$ cat src/rtl/key_event_arbiter.sv
// Turns debounced key levels into PRESS/LONG/REPEAT/RELEASE events and
// serialises them, round-robin, through a small valid/ready event FIFO.
module key_event_arbiter #(
  parameter int N_KEYS     = 4,
  parameter int KEY_W      = 2,
  parameter int CNT_W      = 26,
  parameter int LONG_TH    = 50000000,
  parameter int REP_TH     = 10000000,
  parameter int FIFO_DEPTH = 4
) (
  input  logic              clk,
  input  logic              rst_n,
  input  logic [N_KEYS-1:0] key_lvl,
  output logic              ev_valid,
  input  logic              ev_ready,
  output logic [KEY_W-1:0]  ev_key,
  output logic [1:0]        ev_code,
  output logic              overflow,
  input  logic              ovf_clr
);

  typedef enum logic [1:0] {
    EV_PRESS   = 2'b00,
    EV_LONG    = 2'b01,
    EV_REPEAT  = 2'b10,
    EV_RELEASE = 2'b11
  } ev_code_e;

  typedef enum logic [1:0] {IDLE, HELD, RPT} key_state_e;

  typedef struct packed {
    logic [KEY_W-1:0] key;
    ev_code_e         code;
  } fifo_entry_t;

  localparam int PTR_W = $clog2(FIFO_DEPTH);
  localparam int CNT_FW = PTR_W + 1;
  localparam logic [CNT_W-1:0] LONG_M1 = CNT_W'(LONG_TH - 1);
  localparam logic [CNT_W-1:0] REP_M1  = CNT_W'(REP_TH - 1);

  logic [N_KEYS-1:0] lvl_q, rise, fall;
  key_state_e        state [N_KEYS];
  logic [CNT_W-1:0]  cnt [N_KEYS];
  logic [N_KEYS-1:0] raise, load, drop;
  ev_code_e          raise_code [N_KEYS];
  logic [N_KEYS-1:0] pend_v;
  ev_code_e          pend_code [N_KEYS];
  logic [KEY_W-1:0]  rr;
  logic              grant_v;
  logic [KEY_W-1:0]  grant_idx;
  logic [N_KEYS-1:0] gnt;
  fifo_entry_t       mem [FIFO_DEPTH];
  logic [PTR_W-1:0]  wr_ptr, rd_ptr;
  logic [CNT_FW-1:0] count;
  logic              fifo_full, push, pop;

  assign rise = key_lvl & ~lvl_q;
  assign fall = ~key_lvl & lvl_q;

  // Events are decided combinationally so they reach the pending slot on the same edge.
  always_comb begin
    for (int i = 0; i < N_KEYS; i++) begin
      // NOTE: every output gets a default first, so no path leaves it unassigned (no latch).
      raise[i]      = 1'b0;
      raise_code[i] = EV_PRESS;
      case (state[i])
        IDLE: if (rise[i]) raise[i] = 1'b1;
        HELD: begin
          if (fall[i]) begin
            raise[i] = 1'b1; raise_code[i] = EV_RELEASE;
          end else if (cnt[i] == LONG_M1) begin
            raise[i] = 1'b1; raise_code[i] = EV_LONG;
          end
        end
        RPT: begin
          if (fall[i]) begin
            raise[i] = 1'b1; raise_code[i] = EV_RELEASE;
          end else if (cnt[i] == REP_M1) begin
            raise[i] = 1'b1; raise_code[i] = EV_REPEAT;
          end
        end
        default: ;
      endcase
    end
  end

  // NOTE: state registers use non-blocking assignments so every block sees pre-edge values.
  always_ff @(posedge clk) begin
    if (!rst_n) begin
      lvl_q <= '0;
      for (int i = 0; i < N_KEYS; i++) begin
        state[i] <= IDLE;
        cnt[i]   <= '0;
      end
    end else begin
      lvl_q <= key_lvl;
      for (int i = 0; i < N_KEYS; i++) begin
        case (state[i])
          IDLE: if (rise[i]) begin
            cnt[i]   <= '0;
            state[i] <= HELD;
          end
          HELD: begin
            if (fall[i]) state[i] <= IDLE;
            else if (cnt[i] == LONG_M1) begin
              cnt[i]   <= '0;
              state[i] <= RPT;
            end else cnt[i] <= cnt[i] + CNT_W'(1);
          end
          RPT: begin
            if (fall[i]) state[i] <= IDLE;
            else if (cnt[i] == REP_M1) cnt[i] <= '0;
            else cnt[i] <= cnt[i] + CNT_W'(1);
          end
          default: state[i] <= IDLE;
        endcase
      end
    end
  end

  // Circular search from rr; no grant at all while the FIFO is full.
  always_comb begin : arb
    int k;
    grant_v   = 1'b0;
    grant_idx = '0;
    gnt       = '0;
    k         = 0;
    if (!fifo_full) begin
      for (int j = 0; j < N_KEYS; j++) begin
        k = (int'(rr) + j) % N_KEYS;
        if (!grant_v && pend_v[k]) begin
          grant_v   = 1'b1;
          grant_idx = KEY_W'(k);
          gnt[k]    = 1'b1;
        end
      end
    end
  end

  assign drop = raise & pend_v & ~gnt;
  assign load = raise & ~drop;

  always_ff @(posedge clk) begin
    if (!rst_n) begin
      pend_v   <= '0;
      rr       <= '0;
      overflow <= 1'b0;
      for (int i = 0; i < N_KEYS; i++) pend_code[i] <= EV_PRESS;
    end else begin
      for (int i = 0; i < N_KEYS; i++) begin
        if (load[i]) begin
          pend_v[i]    <= 1'b1;
          pend_code[i] <= raise_code[i];
        end else if (gnt[i]) begin
          pend_v[i] <= 1'b0;
        end
      end
      if (grant_v) rr <= KEY_W'((int'(grant_idx) + 1) % N_KEYS);
      if (|drop) overflow <= 1'b1;
      else if (ovf_clr) overflow <= 1'b0;
    end
  end

  assign fifo_full = (count == CNT_FW'(FIFO_DEPTH));
  assign push      = grant_v;
  assign pop       = ev_valid & ev_ready;

  always_ff @(posedge clk) begin
    if (!rst_n) begin
      wr_ptr <= '0;
      rd_ptr <= '0;
      count  <= '0;
    end else begin
      if (push) wr_ptr <= wr_ptr + PTR_W'(1);
      if (pop)  rd_ptr <= rd_ptr + PTR_W'(1);
      case ({push, pop})
        2'b10:   count <= count + CNT_FW'(1);
        2'b01:   count <= count - CNT_FW'(1);
        default: ;
      endcase
    end
  end

  // NOTE: storage is not reset; entries are only visible once written and counted.
  always_ff @(posedge clk) begin
    if (push) mem[wr_ptr] <= '{key: grant_idx, code: pend_code[grant_idx]};
  end

  assign ev_valid = (count != '0);
  assign ev_key   = ev_valid ? mem[rd_ptr].key : '0;
  assign ev_code  = ev_valid ? mem[rd_ptr].code : EV_PRESS;

endmodule

$ cat config.mk
export PLATFORM = ihp-sg13g2
export DESIGN_NAME = key_event_arbiter
export DESIGN_NICKNAME = d
export VERILOG_FILES = /design/src/rtl/key_event_arbiter.sv
export SDC_FILE = /design/constraint.sdc
export NUM_CORES = 1
export LEC_CHECK = 0
export ABC_AREA = 1
export BUFFER_PORTS_ARGS = -buffer_cell sg13g2_buf_2
export CORE_UTILIZATION = 62
export DETAILED_ROUTE_END_ITERATION = 12
export GPL_TIMING_DRIVEN = 0
export PLACE_DENSITY = 0.82
export SLEW_MARGIN = 10
export SYNTH_ARGS = -nofsm -noshare
export SYNTH_HDL_FRONTEND = slang
export SYNTH_SLANG_ARGS = --single-unit
$ cat constraint.sdc
create_clock -name clk -period 1.8 [get_ports clk]
set_input_delay 0.18 -clock clk [delete_from_list [all_inputs] [get_ports clk]]
set_output_delay 0.18 -clock clk [all_outputs]
set_load 0.05 [all_outputs]
==> results.cfg, run 1 <==
[die]
io_pins = 14
die_w_um = 194
dieArea_mm2 = 0.0377
taps = 0
initial_core_util = 0.639
core-area_mm2 = 0.0245
die_h_um = 194
rows = 41

[status]
violations = fanout limit, setup timing
outcome = complete, but fails checks

[final_layout]
final_cells = 1581
nets = 1587
nFillCells = 702
antennaDiodeCount = 0
multiInputGateArea_mm2 = 0.00718
drive_above_1_share = 0.187
register_area_mm2 = 0.00766
area_delta_synth_final_pct = 37.0

[sta]
hold_viol_final = 0
tns_ns = -11.92
hold_ws_ns = 0.0908
fin_ws_ns = -0.326
fin_skew_ns = 0.0141
maxSlewViolCount = 0
rsz0062_at_grt = yes
tightest_slew_ns = 0.569
fmax_mhz = 470
drv_fanout = 1
setup_violations = 79
post-route-period-util = 1.18
relSlewSlack = 0.773
min_period_ns = 2.13

[logic_synthesis]
netlist_top_cells_count = inv_1 (196), dfrbpq_1 (156), nand2_1 (156)
synth.yosys.warnings = 1
ys_seq_elements = 156
synth_top_area_cell = dfrbpq_1
synth_flop_cell = dfrbpq_1
seq_area_frac_synth = 0.487
synth.avg_cell_area_um2 = 13.8
netlist_area_mm2 = 0.0157
synth_most_common_cell = inv_1
synth_area_leaders = dfrbpq_1 (49%), nand2_1 (7.2%), inv_1 (6.8%)
synthCells = 1140
ys_types = 33
synth_top_area_frac = 0.487

[placed_design]
port_buffers = 12
globalplace.congestion = 0.453
place_inst = 1331
hpwlAfterDp_mm = 19.5

[power]
ir_drop_v = 0.0100
power.leakage_nw = 385
p_per_area_mw_per_mm2 = 538

[cts]
root_buffer = buf_8
cts_tree = built
clk_latency_ns = 0.38
clockBufferDepth = 3
h-tree-depth = 5
cts_sinks = 156
cts_buffers = 49
path_clk_slew_ns = 0.03

[drt]
dr_wl_metal3_mm = 15.2
drc_errors = 0
first_pass_iters = 5
wl_metal2_mm = 20.8
avgRoutedWirePerCell_um = 27.8
viasPerCell = 6.60
dr_total_vias = 10400
ant_nets = 0
routed_wl_mm = 44.0
drtIter0Drc = 1199
wl_metal4_mm = 7.90

[setup_path]
path_class = reg -> reg
start_kind = register
path_cells = inv_1 -> nand4_1 -> nor3_1 -> nand4_1 -> buf_2 -> buf_2 -> nor2b_2 -> nand2_1 -> nand3_1 -> nor2_2 -> buf_8 -> buf_8 -> nor3_2 -> nor2_1 -> nor3_1
cp-end-kind = register
path_delay_family = simple AND/OR/NAND/NOR gates
critPathMaxFanout = 7
cp_slowest_cell = nor3_1
worst_ep_arrival_time_ns = 2.36
slowest_delay_ns = 0.28
required_ns = 2.03
worst-path-buf-inv = 5

[global_routing]
grtUsageTotal = 0.113
grt_start_max_net_pins = 17
grt_overflow = 0
grt_pass1_vias = 8178
antenna_found_initial = 0
grt_pass1_wl_mm = 50.5

[job]
max_cap_violations = 0

[min_path]
min_path_type = in -> reg
==> path summary, 6_finish.rpt <==
path / from / to / slack [ns] / cells after the start
min: ev_ready / count[2] / 0.09 / 4
max reg2reg: cnt[2][17] / cnt[2][14] / -0.33 / 15
max: cnt[2][17] / cnt[2][14] / -0.33 / 15
min reg2reg: mem[0][3] / mem[0][3] / 0.29 / 2
==> worst min-delay path: cells and delay by family <==
family | cells | cell delay (ns)
AO/OA/AOI/OAI | 2 | 0.14
buffers and inverters | 1 | 0.06
AND/OR/NAND/NOR | 1 | 0.05
==> state kept, by name, indices dropped and copies added (netlist names), named ones only <==
name,count
pend_code,8
state,8
mem,16
wr_ptr,2
lvl_q,4
pend_v,4
rr,2
overflow,1
count,3
rd_ptr,2
cnt,104
==> layout by cell type, fill, tap and decap left out <==
cell	instances
and3_1	3
dfrbpq_2	12
nor2b_2	11
mux2_1	4
nand2b_1	16
nor3_1	47
dfrbpq_1	144
dlygate4sd3_1	4
nand3_1	81
nand3b_1	6
buf_4	6
inv_2	21
nor2_2	42
buf_16	29
xnor2_1	7
nand4_1	24
inv_8	3
a21oi_2	10
buf_2	39
xor2_1	2
inv_4	1
nor3_2	24
tiehi	156
inv_1	178
nand2_1	123
a21o_1	5
nand2_2	41
and2_1	8
nor4_2	4
a221oi_1	7
nor2_1	92
nand2b_2	2
a21oi_1	57
nor4_1	8
buf_1	183
o21ai_1	112
nor2b_1	16
buf_8	50
a22oi_1	3
==> repair_timing <==
| item | in CTS | in global routing |
|---|---|---|
| hold endpoints to repair | 4 | 0 |
| setup buffers | 97 | 140 |
| hold buffers | 4 | 0 |
| pin swaps | 28 | 83 |
| resized for setup | 87 | 163 |
| endpoints found under the setup margin | 91 | 107 |
==> area by class of cell <==
type,instances,share of cell area
plain buffers,25,0.0160
clock buffers,49,0.0700
clock inverters,4,0.00101
inverters,199,0.0542
multi-input cells,755,0.334
flip-flops and latches,156,0.357
tie cells,156,0.0527
repair buffers,237,0.116
==> metrics by stage <==
stage	cell area, um^2	util	setup WS [ns]	total power, W
finish	21500	0.875	-0.326	0.0116
detailed placement	17100	0.697	-0.660	0.00673
floorplan	16800	-	0.176	0.00633
global route	21500	0.875	-0.410	0.0119
global placement	16900	0.689	-0.229	0.00663
CTS	19800	0.808	-0.0335	0.0108
==> cell families (layout without fill, tap and decap cells) <==
kind of cell | Yosys count | after routing | share of synthesized area
simple gates | 548 | 548 | 0.297
other cells | 1 | 156 | 0.000463
mux | 4 | 4 | 0.00463
buf+inv | 228 | 514 | 0.0864
compound gates | 194 | 194 | 0.116
xor+xnor | 9 | 9 | 0.00833
flops | 156 | 156 | 0.487
==> report_power, final <==
| group | internal (W) | switching [W] |
|---|---|---|
| clock | 0.00264 | 0.00129 |
| sequential | 0.00511 | 0.000136 |
| combinational | 0.000909 | 0.00147 |
==> routing by layer <==
metal / global-route usage / vias to the layer above / share of wire
Metal2: 0.310 / 4783 / 0.47
Metal5: 0 / - / 0.0015
Metal4: 0.00981 / 20 / 0.18
Metal1: - / 4574 / -
Metal3: 0.152 / 1050 / 0.35
(Power assumes the default switching activity.)
==> run 2: changes to the inputs <==
--- a/config.mk
+++ b/config.mk
@@ -7,6 +7,7 @@
 export LEC_CHECK = 0
 export ABC_AREA = 1
 export BUFFER_PORTS_ARGS = -buffer_cell sg13g2_buf_2
+export CORE_MARGIN = 18
 export CORE_UTILIZATION = 62
 export DETAILED_ROUTE_END_ITERATION = 12
 export GPL_TIMING_DRIVEN = 0
==> run 2 against run 1 <==
  * The flow still finishes with violations (fanout limit, setup timing)
  * Die area grew 1.0%
  * Utilization shrank 3.4 points
  * Non-clock buffer count shrank 78
  * Global-route usage shrank 1.2 points
  * Sequential share of layout area grew 1.4 points
  * Highest routed layer unchanged
  * Count of clock-buffer cells in the layout is the same
  * Combinational power shrank 11%
==> results.cfg, run 2 (same netlist as run 1, synthesis figures left out) <==
[cts]
clockBufferDepth = 3
path_clk_slew_ns = 0.03
h-tree-depth = 5
clk_latency_ns = 0.37
cts_buffers = 49
cts_tree = built
cts_sinks = 156
root_buffer = buf_8

[sta]
fin_ws_ns = -0.123
rsz0062_at_grt = yes
tightest_slew_ns = 0.544
hold_viol_final = 0
setup_violations = 39
hold_ws_ns = 0.0998
min_period_ns = 1.92
fin_skew_ns = 0.00785
maxSlewViolCount = 0
drv_fanout = 1
fmax_mhz = 520
post-route-period-util = 1.07
relSlewSlack = 0.783

[die]
taps = 0
rows = 41
initial_core_util = 0.639
core-area_mm2 = 0.0245
io_pins = 14
die_h_um = 195
dieArea_mm2 = 0.0381
die_w_um = 195

[setup_path]
critPathMaxFanout = 5
reg2regPathDepth = 18
r2r_end = cnt[0][2]
path_common_cell = nor2_2
cp_slowest_cell = dfrbpq_1
path_cells = nand3_1 -> nor2b_2 -> nand2_2 -> nor2_2 -> nand4_1 -> nor2b_1 -> buf_1 -> inv_2 -> nor2_2 -> nand3b_1 -> buf_8 -> nor2_2 -> buf_8 -> buf_16 -> nor2_2 -> and2_1 -> nor2_2 -> nor3_2
cp.depth = 18
startpoint = cnt[0][0]
r2r_slack_ns = -0.12
required_ns = 2.05
r2r_start = cnt[0][0]
worst-path-buf-inv = 5
worst_ep_arrival_time_ns = 2.17
path_delay_family = simple AND/OR/NAND/NOR gates
path_class = reg -> reg
start_kind = register
endpoint = cnt[0][2]
slowest_delay_ns = 0.20
cp-end-kind = register

[placed_design]
globalplace.congestion = 0.463
hpwlAfterDp_mm = 19.6
pre_cts_slack_ns = -0.621
port_buffers = 12

[final_layout]
top_register = cnt
multiInputGateArea_mm2 = 0.00711
final_common_cell = inv_1
nets = 1509
drive_above_1_share = 0.179
reg.largest.list = cnt x104, mem x16
utilization = 0.841
layout_common_cells = inv_1 (176), tiehi (156), dfrbpq_1 (147), nand2_1 (125), buf_1 (115)
largest_reg_flops = 104
antennaDiodeCount = 0
register_area_mm2 = 0.00766
nFillCells = 854
area_delta_synth_final_pct = 31.6

[global_routing]
grt_pass1_wl_mm = 47.2
antenna_found_initial = 0
grt_pass1_vias = 8015
grtUsageTotal = 0.102
grt_start_max_net_pins = 17
grt_overflow = 0

[power]
power.leakage_nw = 407
ir_drop_v = 0.0137
p_per_area_mw_per_mm2 = 542

[drt]
drtIter0Drc = 889
routed_wl_mm = 33.7
viasPerCell = 6.06
ant_nets = 0
first_pass_iters = 5
avgRoutedWirePerCell_um = 22.4
dr_total_vias = 9105
drc_errors = 0

[min_path]
min_path_type = in -> reg

[status]
outcome = complete, but fails checks
violations = fanout limit, setup timing

[job]
max_cap_violations = 0
==> run 2: area by class of cell <==
type	instances	area share
Clock buffer	49	0.0729
Clock inverter	4	0.00105
Timing Repair Buffer	159	0.0825
Buffer	25	0.0166
Sequential cell	156	0.371
Multi-Input combinational cell	755	0.345
Tie cell	156	0.0548
Inverter	199	0.0566
==> run 2: worst min path at each step <==
stage / startpoint / endpoint / slack (ns) / depth (start not counted)
after floorplan: key_lvl[0] / lvl_q[0] / 0.26 / 2
after global placement: mem[0][3] / mem[0][3] / 0.28 / 2
after detailed placement: cnt[1][21] / cnt[1][21] / 0.29 / 2
after CTS: ev_ready / count[2] / 0.08 / 4
after global routing: ev_ready / count[2] / 0.10 / 4
final: ovf_clr / overflow / 0.1 / 4
==> run 2: layer usage <==
layer / global-route usage / vias to the layer above / wire (um)
Metal1: - / 4410 / -
Metal2: 0.271 / 4135 / 18000
Metal3: 0.144 / 549 / 12500
Metal4: 0.00785 / 11 / 3030
Metal5: 0 / - / 55
==> run 2: worst register-to-register path: stages, from the launching register on <==
cell and delay, ns:
dfrbpq_1 0.20, nand3_1 0.12, nor2b_2 0.10, nand2_2 0.08, nor2_2 0.09, nand4_1 0.17, nor2b_1 0.14, buf_1 0.11
inv_2 0.04, nor2_2 0.05, nand3b_1 0.09, buf_8 0.09, nor2_2 0.05, buf_8 0.09, buf_16 0.07, nor2_2 0.08
and2_1 0.12, nor2_2 0.04, nor3_2 0.07
==> run 2: what timing repair did <==
item | in CTS | in global routing
endpoints found under the hold margin | 4 | 0
hold buffers | 4 | 0
setup endpoints to repair | 91 | 106
setup buffers | 60 | 71
pin swaps | 30 | 73
resized for setup | 79 | 140
==> run 2: power breakdown <==
group	internal, W	switching (W)
logic	0.000813	0.00130
clock network	0.00264	0.00120
registers	0.00511	0.000121
==> run 2: through the flow <==
step / instance area (um^2) / instances / setup TNS, ns / power (W)
after detailed placement: 17100 / 1331 / -21.63 / 0.00673
after CTS: 19500 / 1445 / -0.0349 / 0.0107
after global placement: 16900 / 1307 / -4.36 / 0.00663
after global routing: 20600 / 1503 / -10.83 / 0.0115
final: 20600 / 1503 / -2.21 / 0.0112
after floorplan: 16800 / 1295 / 0 / 0.00633
==> run 3: changes to the inputs <==
--- a/config.mk
+++ b/config.mk
@@ -10,7 +10,6 @@
 export CORE_MARGIN = 18
 export CORE_UTILIZATION = 62
 export DETAILED_ROUTE_END_ITERATION = 12
-export GPL_TIMING_DRIVEN = 0
 export PLACE_DENSITY = 0.82
 export SLEW_MARGIN = 10
 export SYNTH_ARGS = -nofsm -noshare
==> constraint.sdc (replaced) <==
create_clock -name clk -period 1.8 [get_ports clk]
set_input_delay 0.09 -clock clk [delete_from_list [all_inputs] [get_ports clk]]
set_output_delay 0.09 -clock clk [all_outputs]
set_load 0.05 [all_outputs]
==> run 3 against run 2 <==
  * The flow still finishes with violations (fanout limit, setup timing)
  * Via count down 8.5%
  * Cell count down 1.4%
  * Clock power down 1%
  * Design area down 4.4%
  * Largest cell class unchanged
  * Largest power group unchanged
==> results.cfg, run 3 (same netlist as run 1, synthesis figures left out) <==
[sta]
min_period_ns = 1.81
drv_fanout = 1
tns_ns = -0.0202
maxSlewViolCount = 0
tightest_slew_ns = 0.352
hold_ws_ns = 0.0381
setup_violations = 2
fin_skew_ns = 0.00507
post-route-period-util = 1.01
hold_viol_final = 0
fin_ws_ns = -0.0121
fmax_mhz = 552
rsz0062_at_grt = yes
relSlewSlack = 0.860

[status]
outcome = complete, but fails checks
violations = fanout limit, setup timing

[cts]
h-tree-depth = 5
cts_buffers = 49
clockBufferDepth = 3
cts_tree = built
clk_latency_ns = 0.37
path_clk_slew_ns = 0.02
cts_sinks = 156
root_buffer = buf_8

[drt]
drc_errors = 0
first_pass_iters = 5
avgRoutedWirePerCell_um = 18.7
routed_wl_mm = 27.7
dr_total_vias = 8333
viasPerCell = 5.62
ant_nets = 0
drtIter0Drc = 523

[power]
switchingPower_w = 0.00235
p_per_area_mw_per_mm2 = 539
power_frac_clock = 0.357
power.internal_w = 0.00830
seqPwrFrac = 0.492
ir_drop_v = 0.0281
swShare = 0.220
power_frac_comb = 0.151
power.leakage_nw = 430

[job]
max_cap_violations = 0

[die]
taps = 0
dieArea_mm2 = 0.0381
die_w_um = 195
core-area_mm2 = 0.0245
die_h_um = 195
rows = 41
io_pins = 14
initial_core_util = 0.639

[min_path]
worst_hold_startpoint = ev_ready
min_path_type = in -> reg

[final_layout]
nets = 1488
largest_reg_flops = 104
final_common_cell = inv_1
top_register = cnt
drive_above_1_share = 0.126
antennaDiodeCount = 0
reg.largest.list = cnt x104, mem x16
area_delta_synth_final_pct = 25.8
layout_common_cells = inv_1 (188), tiehi (156), dfrbpq_1 (150), nand2_1 (142), buf_1 (119)

[placed_design]
port_buffers = 13
hpwlAfterDp_mm = 18.6
globalplace.congestion = 0.481

[setup_path]
cp-end-kind = register
cp_slowest_cell = dfrbpq_2
slowest_delay_ns = 0.19
start_kind = register
worst_ep_arrival_time_ns = 2.06
path_cells = nand2_2 -> nor3_2 -> nand3_1 -> nor2_2 -> buf_2 -> nand4_1 -> nor3_2 -> nand2_2 -> nor2_2 -> nand2_2 -> nor3_2 -> nand3_1 -> xnor2_1 -> nor2_2
path_delay_family = simple AND/OR/NAND/NOR gates
startpoint = cnt[3][1]
worst-path-buf-inv = 1
critPathMaxFanout = 4
r2r_start = cnt[3][1]
required_ns = 2.05
path_class = reg -> reg

[global_routing]
grt_overflow = 0
grt_pass1_wl_mm = 42.8
grt_pass1_vias = 7768
grtUsageTotal = 0.0903
antenna_found_initial = 0
grt_start_max_net_pins = 17
==> run 3: layout make-up <==
type                            count  area (um^2)
Clock inverter                      4         21.8
Clock buffer                       49         1500
Multi-Input combinational cell    755         6930
Tie cell                          156         1130
Fill cell                         965         4800
Timing Repair Buffer              163         1390
Inverter                          199         1110
Sequential cell                   156         7650
==> run 3: through the flow <==
step,instance area (um^2),cells,utilization,setup WS (ns),total power (W)
2_1_floorplan,16800,1295,-,0.176,0.00633
3_3_place_gp,17200,1343,0.699,0.0518,0.00666
3_5_place_dp,17200,1343,0.699,-0.0492,0.00670
4_1_cts,18800,1402,0.766,0.00404,0.0105
5_1_grt,19700,1482,0.804,-0.131,0.0110
6_report,19700,1482,0.804,-0.0121,0.0106
==> run 3: worst paths after layout <==
check                                   to  slack (ns)  cells after the start
worst min register to register   cnt[3][3]        0.28                      2
worst max register to register  cnt[3][25]       -0.01                     14
worst max-delay path            cnt[3][25]       -0.01                     14
worst min-delay path              count[2]        0.04                      4
==> run 3: layer usage <==
metal | wire, um | vias to the layer above | global-route usage
Metal3 | 10900 | 285 | 0.134
Metal5 | 20 | - | 0
Metal2 | 15300 | 3687 | 0.238
Metal4 | 1530 | 2 | 0.000578
Metal1 | - | 4359 | -
==> run 3: repair_timing <==
| item | in CTS | in global routing |
|---|---|---|
| setup buffers | 0 | 80 |
| gates cloned | 0 | 0 |
| hold buffers | 6 | 0 |
| hold endpoints to repair | 7 | 0 |
| endpoints found under the setup margin | 11 | 94 |
| gates resized for setup | 5 | 87 |
| pin swaps | 1 | 39 |
==> run 3: power by group through the flow <==
stage / logic, W / clock network [W] / registers, W
detailed placement: 0.00144 / 0 / 0.00526
global placement: 0.00141 / 0 / 0.00525
finish: 0.00161 / 0.00380 / 0.00524
CTS: 0.00148 / 0.00384 / 0.00522
global route: 0.00178 / 0.00400 / 0.00526
floorplan: 0.00110 / 0 / 0.00523
==> run 3: worst register-to-register path, delay by kind of cell (launching register included) <==
family                    cells  stage delay (ns)
DFF                           1             0.19
buffers and inverters         1             0.09
and+or+nand+nor              12             1.26
xor gates and xnor gates      1             0.15
